[src/rtl/pc_gen_pkg.sv]
// pc_gen_pkg: shared defaults and the next-PC source encoding for pc_gen.
//   PC_WIDTH_DEF / PC_STEP_DEF     default PC width and sequential step
//   RESET_VEC_DEF / EXC_VEC_DEF    default reset and exception vectors
//   pc_src_e                       which source feeds the PC register next
package pc_gen_pkg;

    localparam int          PC_WIDTH_DEF  = 64;
    localparam int          PC_STEP_DEF   = 4;
    localparam logic [63:0] RESET_VEC_DEF = 64'h0;
    localparam logic [63:0] EXC_VEC_DEF   = 64'h100;

    typedef enum logic [2:0] {
        SRC_EXC,
        SRC_REDIR,
        SRC_RAS,
        SRC_SEQ,
        SRC_HOLD
    } pc_src_e;

endpackage

[src/rtl/pc_gen_if.sv]
// pc_gen_if: request/response bundle between the branch/exception logic
// and the PC generator.
//   master: drives fetch_ready, redirect_*, exc_req, call_*, ret_pop
//   slave : drives pc_out and the RAS status outputs
interface pc_gen_if
    import pc_gen_pkg::*;
#(
    parameter int WIDTH     = PC_WIDTH_DEF,
    parameter int RAS_DEPTH = 8
);
    localparam int CW = $clog2(RAS_DEPTH) + 1;

    logic             fetch_ready;
    logic             redirect_valid;
    logic [WIDTH-1:0] redirect_target;
    logic             exc_req;
    logic             call_push;
    logic [WIDTH-1:0] call_link;
    logic             ret_pop;
    logic [WIDTH-1:0] pc_out;
    logic [CW-1:0]    ras_count;
    logic             ras_empty;
    logic             ras_full;
    logic             ras_underflow;

    modport master (
        output fetch_ready, redirect_valid, redirect_target, exc_req,
               call_push, call_link, ret_pop,
        input  pc_out, ras_count, ras_empty, ras_full, ras_underflow
    );

    modport slave (
        input  fetch_ready, redirect_valid, redirect_target, exc_req,
               call_push, call_link, ret_pop,
        output pc_out, ras_count, ras_empty, ras_full, ras_underflow
    );

endinterface

[src/rtl/pc_gen_ras_stack.sv]
// ras_stack: circular return-address stack (top pointer + count).
//   clk, reset_n   clock, async active-low reset (pointer/count only)
//   i_push, i_link push request and address
//   i_pop          pop request (caller guarantees the stack is non-empty)
//   i_flush        drop all entries; overrides push and pop
//   o_top          entry at the top pointer
//   o_count        number of valid entries
module ras_stack #(
    parameter int WIDTH = 64,
    parameter int DEPTH = 8
) (
    input  logic                       clk,
    input  logic                       reset_n,
    input  logic                       i_push,
    input  logic [WIDTH-1:0]           i_link,
    input  logic                       i_pop,
    input  logic                       i_flush,
    output logic [WIDTH-1:0]           o_top,
    output logic [$clog2(DEPTH):0]     o_count
);
    localparam int PW = $clog2(DEPTH);
    localparam int CW = PW + 1;

    logic [WIDTH-1:0] r_mem [DEPTH];
    logic [PW-1:0]    r_ptr;
    logic [CW-1:0]    r_count;

    logic             w_wr_en;
    logic [PW-1:0]    w_wr_idx;

    // Push+pop in one cycle replaces the top in place; a lone push writes
    // one slot above the current top (wrapping, so a full stack loses its oldest).
    assign w_wr_en  = i_push & ~i_flush;
    assign w_wr_idx = i_pop ? r_ptr : r_ptr + PW'(1);

    always_ff @(posedge clk or negedge reset_n) begin
        if (!reset_n) begin
            r_ptr   <= '0;
            r_count <= '0;
        end else if (i_flush) begin
            r_count <= '0;
        end else if (i_push && !i_pop) begin
            r_ptr <= r_ptr + PW'(1);
            if (r_count != CW'(DEPTH))
                r_count <= r_count + CW'(1);
        end else if (i_pop && !i_push) begin
            r_ptr   <= r_ptr - PW'(1);
            r_count <= r_count - CW'(1);
        end
    end

    // Storage is deliberately not reset; count alone defines validity.
    always_ff @(posedge clk) begin
        if (w_wr_en)
            r_mem[w_wr_idx] <= i_link;
    end

    assign o_top   = r_mem[r_ptr];
    assign o_count = r_count;

endmodule

[src/rtl/pc_gen.sv]
// pc_gen: fetch program-counter generator with return-address stack.
//   clk, reset_n   clock, async active-low reset
//   bus (slave)    fetch_ready/redirect/exception/call/return requests in,
//                  pc_out and RAS status out (all registered)
module pc_gen
    import pc_gen_pkg::*;
#(
    parameter int               WIDTH     = PC_WIDTH_DEF,
    parameter int               STEP      = PC_STEP_DEF,
    parameter logic [WIDTH-1:0] RESET_VEC = WIDTH'(RESET_VEC_DEF),
    parameter logic [WIDTH-1:0] EXC_VEC   = WIDTH'(EXC_VEC_DEF),
    parameter int               RAS_DEPTH = 8
) (
    input  logic     clk,
    input  logic     reset_n,
    pc_gen_if.slave  bus
);
    localparam int CW = $clog2(RAS_DEPTH) + 1;

    logic [WIDTH-1:0] r_pc;
    logic             r_underflow;

    logic [WIDTH-1:0] w_pc_nxt;
    logic [WIDTH-1:0] w_ras_top;
    logic [CW-1:0]    w_ras_count;
    logic             w_ras_empty;
    logic             w_pop_req;
    logic             w_pop;
    logic             w_push;
    pc_src_e          w_src;

    // A return only counts when nothing higher-priority redirects this cycle.
    assign w_ras_empty = (w_ras_count == '0);
    assign w_pop_req   = bus.ret_pop & ~bus.exc_req & ~bus.redirect_valid;
    assign w_pop       = w_pop_req & ~w_ras_empty;
    assign w_push      = bus.call_push & ~bus.exc_req;

    ras_stack #(
        .WIDTH (WIDTH),
        .DEPTH (RAS_DEPTH)
    ) u_ras (
        .clk     (clk),
        .reset_n (reset_n),
        .i_push  (w_push),
        .i_link  (bus.call_link),
        .i_pop   (w_pop),
        .i_flush (bus.exc_req),
        .o_top   (w_ras_top),
        .o_count (w_ras_count)
    );

    always_comb begin
        w_src = SRC_HOLD;
        if (bus.exc_req)
            w_src = SRC_EXC;
        else if (bus.redirect_valid)
            w_src = SRC_REDIR;
        else if (w_pop)
            w_src = SRC_RAS;
        else if (bus.fetch_ready)
            w_src = SRC_SEQ;
    end

    always_comb begin
        w_pc_nxt = r_pc;
        case (w_src)
            SRC_EXC:   w_pc_nxt = EXC_VEC;
            SRC_REDIR: w_pc_nxt = bus.redirect_target;
            SRC_RAS:   w_pc_nxt = w_ras_top;
            SRC_SEQ:   w_pc_nxt = r_pc + WIDTH'(STEP);
            default:   w_pc_nxt = r_pc;
        endcase
    end

    always_ff @(posedge clk or negedge reset_n) begin
        if (!reset_n) begin
            r_pc        <= RESET_VEC;
            r_underflow <= 1'b0;
        end else begin
            r_pc        <= w_pc_nxt;
            r_underflow <= w_pop_req & w_ras_empty;
        end
    end

    assign bus.pc_out        = r_pc;
    assign bus.ras_count     = w_ras_count;
    assign bus.ras_empty     = w_ras_empty;
    assign bus.ras_full      = (w_ras_count == CW'(RAS_DEPTH));
    assign bus.ras_underflow = r_underflow;

endmodule
[src/flat_wrapper.sv]
// flat-port wrapper written by rule: the top's interface ports become plain ports
module pc_gen_flat import pc_gen_pkg::*;
#(
    parameter int               WIDTH     = PC_WIDTH_DEF,
    parameter int               STEP      = PC_STEP_DEF,
    parameter logic [WIDTH-1:0] RESET_VEC = WIDTH'(RESET_VEC_DEF),
    parameter logic [WIDTH-1:0] EXC_VEC   = WIDTH'(EXC_VEC_DEF),
    parameter int               RAS_DEPTH = 8
)
  (clk, reset_n, bus_fetch_ready, bus_redirect_valid, bus_redirect_target, bus_exc_req, bus_call_push, bus_call_link, bus_ret_pop, bus_pc_out, bus_ras_count, bus_ras_empty, bus_ras_full, bus_ras_underflow);
  pc_gen_if #(.WIDTH(WIDTH), .RAS_DEPTH(RAS_DEPTH)) bus_i ();
  input  logic clk;
  input  logic reset_n;
  input wire logic [$bits(bus_i.fetch_ready)-1:0] bus_fetch_ready;
  input wire logic [$bits(bus_i.redirect_valid)-1:0] bus_redirect_valid;
  input wire logic [$bits(bus_i.redirect_target)-1:0] bus_redirect_target;
  input wire logic [$bits(bus_i.exc_req)-1:0] bus_exc_req;
  input wire logic [$bits(bus_i.call_push)-1:0] bus_call_push;
  input wire logic [$bits(bus_i.call_link)-1:0] bus_call_link;
  input wire logic [$bits(bus_i.ret_pop)-1:0] bus_ret_pop;
  output wire logic [$bits(bus_i.pc_out)-1:0] bus_pc_out;
  output wire logic [$bits(bus_i.ras_count)-1:0] bus_ras_count;
  output wire logic [$bits(bus_i.ras_empty)-1:0] bus_ras_empty;
  output wire logic [$bits(bus_i.ras_full)-1:0] bus_ras_full;
  output wire logic [$bits(bus_i.ras_underflow)-1:0] bus_ras_underflow;
  assign bus_i.fetch_ready = bus_fetch_ready;
  assign bus_i.redirect_valid = bus_redirect_valid;
  assign bus_i.redirect_target = bus_redirect_target;
  assign bus_i.exc_req = bus_exc_req;
  assign bus_i.call_push = bus_call_push;
  assign bus_i.call_link = bus_call_link;
  assign bus_i.ret_pop = bus_ret_pop;
  assign bus_pc_out = bus_i.pc_out;
  assign bus_ras_count = bus_i.ras_count;
  assign bus_ras_empty = bus_i.ras_empty;
  assign bus_ras_full = bus_i.ras_full;
  assign bus_ras_underflow = bus_i.ras_underflow;
  pc_gen #(.WIDTH(WIDTH), .STEP(STEP), .RESET_VEC(RESET_VEC), .EXC_VEC(EXC_VEC), .RAS_DEPTH(RAS_DEPTH)) u_core (.clk(clk), .reset_n(reset_n), .bus(bus_i));
endmodule
[config.mk]
export PLATFORM = asap7
export DESIGN_NAME = pc_gen_flat
export DESIGN_NICKNAME = d
export VERILOG_FILES = /design/src/rtl/pc_gen_pkg.sv /design/src/rtl/pc_gen_if.sv /design/src/rtl/pc_gen_ras_stack.sv /design/src/rtl/pc_gen.sv /design/src/flat_wrapper.sv
export SDC_FILE = /design/constraint.sdc
export NUM_CORES = 1
export LEC_CHECK = 0
export ABC_AREA = 1
export BUFFER_PORTS_ARGS = -buffer_cell BUFx2_ASAP7_75t_R
export CAP_MARGIN = 20
export CORE_MARGIN = 1
export CORE_UTILIZATION = 37
export CORNER = BC
export CTS_BUF_LIST = BUFx2_ASAP7_75t_R
export DETAILED_ROUTE_END_ITERATION = 8
export GPL_ROUTABILITY_DRIVEN = 0
export SLEW_MARGIN = 20
export SYNTH_ARGS = -nofsm -noshare
export SYNTH_HDL_FRONTEND = slang
export SYNTH_HIERARCHICAL = 1
export SYNTH_MINIMUM_KEEP_SIZE = 0
export SYNTH_SLANG_ARGS = --single-unit
export TNS_END_PERCENT = 1
[constraint.sdc]
# times in ps, capacitances in fF
create_clock -name clk -period 1020 [get_ports clk]
set_input_delay 0 -clock clk [delete_from_list [all_inputs] [get_ports clk]]
set_output_delay 0 -clock clk [all_outputs]
set_load 1 [all_outputs]
# Yosys cells after proc, flatten, opt, wreduce, memory -nomap -nowiden
# Memories as Yosys holds them, arrays and structs flattened.
# Cells that the tools add are included.
# op_classes
n_addsub,5
n_eq_ne,6
muxes,14
n_bitwise,9
n_reduce_logical,11
# ops
cell,n
64-bit case mux with 4 select lines,1
64-bit by 3-bit adder with 64-bit output (second input constant),1
3-bit 2-to-1 mux,7
4-bit 2-to-1 mux,4
1-bit AND,6
3-bit by 2-bit == test with 1-bit output (second input constant),2
4-bit by 1-bit adder with 4-bit output (second input constant),1
4-bit == test (second input constant),1
4-bit zero test,1
4-bit inequality test (second input constant),1
2-bit AND reduction,2
4-bit nonzero test,1
4-bit by 1-bit subtractor with 4-bit output (second input constant),1
3-bit by 1-bit adder with 3-bit output (second input constant),1
3-bit by 1-bit == test with 1-bit output (second input constant),1
3-bit zero test,1
3-bit by 2-bit inequality test with 1-bit output (second input constant),1
1-bit NOT,3
3-bit nonzero test,1
3-bit by 1-bit subtractor with 3-bit output (second input constant),1
1-bit logical AND,2
1-bit zero test,2
1-bit 2-to-1 mux,2
2-bit nonzero test,1
# word_totals
reg_bits,72
mem_bits_rw,512
in_bits,135
out_inout_bits,71
memories,1
# memory_table
memory,depth,width,rd,rd_ports_with_merged_regs,write_ports,line_no,source
u_core.u_ras.r_mem,8,64,1,0,1,pc_gen_ras_stack.sv:24,logic [WIDTH-1:0] r_mem [DEPTH];

# Depth between registers and ports, before layout
# depth
ltp_word,9
ltp_mapped,15

# Cells and area by module
# Netlist, hierarchy kept.
# by_module_without_submodules
mod,n_inst,cells_per_inst,area_each_um2,seq_area_each_um2
ras_stack,1,3751,473.894,151.953
pc_gen,1,796,93.472,24.640

# Worst setup path after synthesis
# Ideal clock, no wire load.
# synth_path
path_kind,reg2reg
from,"register u_core.u_ras.r_count[1], in the netlist u_core/u_ras/o_count[1]"
to,"register u_core.u_ras.r_count[2], in the netlist u_core/u_ras/o_count[2]"
arrival_time_ps,338.3
required_time_ps,1004.2
slack_ps,665.9
stages_incl_launch_ff,14
path_buffers,2
synth_period_minus_slack_ps,354.1
cell_sequence,DFFASRHQNx1 -> INVx1 -> OR4x1 -> NAND2x1 -> INVx1 -> BUFx3 -> BUFx6f -> INVx3 -> NAND2x1 -> INVx1 -> FAx1 -> XOR2x2 -> XOR2x2 -> OAI22x1
# synth_between
elab_chain_len,7
word_cells_on_any_way,16
# synth_rtl
item,line_no,source
from (decl),pc_gen_ras_stack.sv:26,logic [CW-1:0] r_count;
from (signal assigned),pc_gen_ras_stack.sv:45,r_count <= r_count + CW'(1);
from (signal assigned),pc_gen_ras_stack.sv:48,r_count <= r_count - CW'(1);
4-bit zero test *,pc_gen.sv:33,assign w_ras_empty = (w_ras_count == '0);
1-bit NOT *,pc_gen.sv:35,assign w_pop = w_pop_req & ~w_ras_empty;
1-bit AND *,pc_gen.sv:35,
via u_core.w_pop,pc_gen.sv:28,logic w_pop;
1-bit zero test,pc_gen_ras_stack.sv:42,end else if (i_push && !i_pop) begin
1-bit logical AND,pc_gen_ras_stack.sv:42,
"3-bit by 2-bit inequality test with 1-bit output (no source line), or another cell as far along",--,
2-bit AND reduction (no source line) or 4-bit 2-to-1 mux (tied branches),--,
# Mark *: on every way through the listed nets, which the timed path passes. The rest lies on a longest branch. The select of a mux whose other input is x is not followed.
# A chain may end at the register's enable or synchronous reset.

# Worst setup path after layout
# layout_path
from,"register u_core.u_ras.r_count[1], in the netlist u_core/u_ras/o_count[1]"
to,memory u_core.u_ras.r_mem[6][4]
# layout_between
elab_chain_len,4
# layout_rtl
item,line_no,source
4-bit zero test,pc_gen.sv:33,
1-bit NOT,pc_gen.sv:35,
1-bit AND,pc_gen.sv:35,
3-bit 2-to-1 mux,pc_gen_ras_stack.sv:34,assign w_wr_idx = i_pop ? r_ptr : r_ptr + PW'(1);
to (decl),pc_gen_ras_stack.sv:24,
# Every way passes these cells.

==> flow_summary.yaml <==
detailed_routing:
  drt-vias-per-instance: 7.28
  drt_iter0_markers: 603
  wl_m4_um: 1600
  drc_errors: 0
  wl_um: 15200
  antenna_left: 0
  wl_m3_um: 7360
  wl_per_cell_um: 2.49
  first_pass_iters: 6
  num_vias: 44500
  wl_m2_um: 5910
critical_path:
  ff2ff_setup_slack_ps: 317
  rr_worst_depth: 13
  cp_max_fo: 85
  end_kind: "flip-flop"
  crit_start: "u_core/u_ras/o_count[1]$_DFFE_PN0P_"
  crit_type: "reg -> reg"
  r2r_start: "u_core/u_ras/o_count[1]$_DFFE_PN0P_"
  worstPathArrival_ps: 784
  worst_setup_path_start_kind: "flip-flop"
  regToRegEndpoint: "u_core/u_ras/r_mem[6][4]$_DFFE_PP_"
  cp_data_required_time_ps: 1100
sta:
  relSlewSlack_pct: -17.5
  slew_violations: 43
  worst_pin_slew_ps: 376
  rsz0062_at_grt: "false"
  period_needed_ps: 703
  timing.final.crit_share_pct: 68.9
  fin_worst_skew_ps: 11.2
  hold-worst-slack_ps: 12.5
  fmax_ghz: 1.42
  tns_ps: 0
  setup_viol: 0
  finalHoldViolCount: 0
power:
  combPwrFrac_pct: 59.9
  fin_total_pwr_mw: 5.57
  power.net_switching_mw: 2.63
  p_leak_nw: 355
  internal-power_mw: 2.94
  p_per_area_mw_per_mm2: 8450
  p_clk_share_pct: 9.8
  ir_drop_mv: 5.37
  p_sw_share_pct: 47.2
  p_seq_share_pct: 30.3
yosys:
  synth-seq-cells: 584
  synth_area_leaders: "DFFHQNx1, NAND3x1, NAND2x1, OAI21x1, NOR3x1"
  synth_comb_area_leader: "simple AND/OR/NAND/NOR gates"
  ys_types: 44
  synth_top_area_cell: "DFFHQNx1"
  synthXorXnorAreaFrac_pct: 0.427
  synth-simple-area-share_pct: 30.9
  synth.top_cell.area_share_pct: 26.3
  synth_compound_area_share_pct: 25.6
  postSynthCellCount: 4547
  synthAdderAreaFrac_pct: 0.0360
  synth_area_um2: 567
  postSynthAreaPerCell_um2: 0.125
  seq_area_frac_synth_pct: 31.1
  yosys_warnings: 34
cells_and_area:
  nNetsFinal: 5820
  syn_to_final_growth_pct: 16.2
  drive_above_1_share_pct: 32.9
  diodes: 0
  fill_cells: 7683
grt:
  overflow: 0
  grt_max_degree: 136
  grt_pass1_vias: 40132
  track_usage_pct: 10.5
  grt_pass1_wl_um: 22600
place:
  place_hpwl_um: 8720
  io_buffers: 205
clock_network:
  cts_inserted_buffers: 104
  cts_root_buf: "BUFx2"
  htreeDepth: 3
  clk_path_buf_depth: 3
  cts_setup_buffers: 0
  cts_sinks: 584
  cts_tree: "done"
  clk_latency_ps: 94
  cts.clk_slew.worst_paths_ps: 21
run_status:
  status: "finished with violations"
  violations: "slew limit"
flow_run:
  max-cap-violations: 0
die:
  start_util_pct: 37.3
  io_pins: 206
  rows: 144
  die-area_mm2: 0.00169
  core-area_mm2: 0.00152
  die_h_um: 41.2
  die_width_um: 41.2
hold_path:
  hold_path.class: "in -> async"
==> cells by family (layout without fill, tap and decap cells) <==
kind of cell	count (synthesis)	after routing
simple gates	1540	1540
compound gates	1355	1355
buf+inv	1050	2186
flops	584	584
xor+xnor	15	15
other cells	2	72
fa+ha+maj	1	1
==> registers in the layout (all words and copies together), names as in the netlist <==
| name | cells |
|---|---|
| u_core/u_ras/r_ptr | 3 |
| u_core/bus.pc_out | 64 |
| u_core/u_ras/r_mem | 512 |
| u_core/u_ras/o_count | 4 |
| u_core/bus.ras_underflow | 1 |
==> worst max-delay path by stage <==
stage	to	slack, ps
after floorplan	u_core/u_ras/o_count[2]$_DFFE_PN0P_	666
after global placement	u_core/u_ras/r_mem[4][11]$_DFFE_PP_	410
after detailed placement	u_core/u_ras/r_mem[4][11]$_DFFE_PP_	396
after CTS	u_core/u_ras/r_mem[4][12]$_DFFE_PP_	372
after global routing	u_core/u_ras/r_mem[6][11]$_DFFE_PP_	316
final	u_core/u_ras/r_mem[6][4]$_DFFE_PP_	317
==> cells in the mapped netlist, drive strengths merged <==
library cell / count
AO21: 339
OR3: 3
BUF: 426
TIEHI: 2
AO221: 2
AND3: 20
OA22: 3
OAI21: 359
FA: 1
AO22: 1
OAI22: 2
NAND3: 282
AOI21: 321
AO32: 44
NOR3: 261
OA21: 262
NAND2: 505
AND4: 7
DFFASRHQN: 72
OR4: 1
XNOR2: 2
AOI22: 12
INV: 624
AOI211: 6
AO31: 1
OA211: 2
NOR2: 437
OR2: 1
DFFHQN: 512
XOR2: 13
AND2: 23
AOI221: 1
==> routing by layer <==
metal  GRT usage [%]  part of all wire, %  vias to the layer above
M7                 0                    0                        -
M6                 0                0.092                        0
M5              1.88                  2.2                        2
M4              2.26                   11                      278
M3              21.3                   48                     2550
M2              25.3                   39                    24758
M1                 -                    -                    16912
==> cell type report <==
| cell class | count | area [um^2] | area share, % |
|---|---|---|---|
| tie cells | 72 | 3.15 | 0.478 |
| flip-flops and latches | 584 | 177 | 26.8 |
| multi-input cells | 2911 | 324 | 49.1 |
| repair buffers | 1387 | 105 | 15.9 |
| clock buffers | 162 | 11.8 | 1.79 |
| well taps | 361 | 10.5 | 1.60 |
| inverters | 624 | 27.7 | 4.20 |
| clock inverters | 13 | 0.744 | 0.113 |
==> cells in the final DEF, fill, tap and decap left out, types with 10 or more instances in the layout <==
cell type,count
OAI21x1,359
BUFx2,1491
XOR2x2,13
AOI21x1,321
DFFASRHQNx1,72
DFFHQNx1,512
AO32x1,44
OA21x2,262
NAND3x1,282
AND2x2,23
INVx1,616
BUFx6f,26
AND3x1,20
NOR2x1,430
NAND2x2,10
NOR3x1,261
INVx2,13
TIEHIx1,72
AO21x1,339
AOI22x1,12
NAND2x1,495
BUFx3,25
==> critical path, cell delays in order, from the launching register on <==
cell	delay [ps]
DFFASRHQNx1	62
INVx1	23
OR4x1	29
BUFx3	31
NAND2x1	32
INVx1	80
XNOR2x1	42
NAND2x2	56
BUFx3	58
BUFx6f	51
NOR3x1	40
BUFx2	23
NOR2x1	7
BUFx2	13
==> power by group through the flow <==
stage	clock network (mW)	logic [mW]	registers [mW]
detailed placement	0	3.12	1.73
global route	0.582	3.47	1.71
global placement	0	3.10	1.72
CTS	0.549	3.29	1.69
finish	0.544	3.34	1.69
floorplan	0	2.94	1.71
==> metrics by stage <==
stage          setup WS (ps)  std cells  util, %  area (um^2)
2_1_floorplan            666       4617        -          570
3_3_place_gp             410       4807     37.0          562
3_5_place_dp             396       4809     37.0          563
4_1_cts                  372       5982     42.6          648
5_1_grt                  316       6114     43.4          659
6_report                 317       6114     43.4          659
==> timing repair <==
item,CTS,global route
endpoints found under the setup margin,0,0
hold buffers,998,126
hold endpoints to repair,656,50
resized for setup,0,0
(Power assumes the default switching activity.)
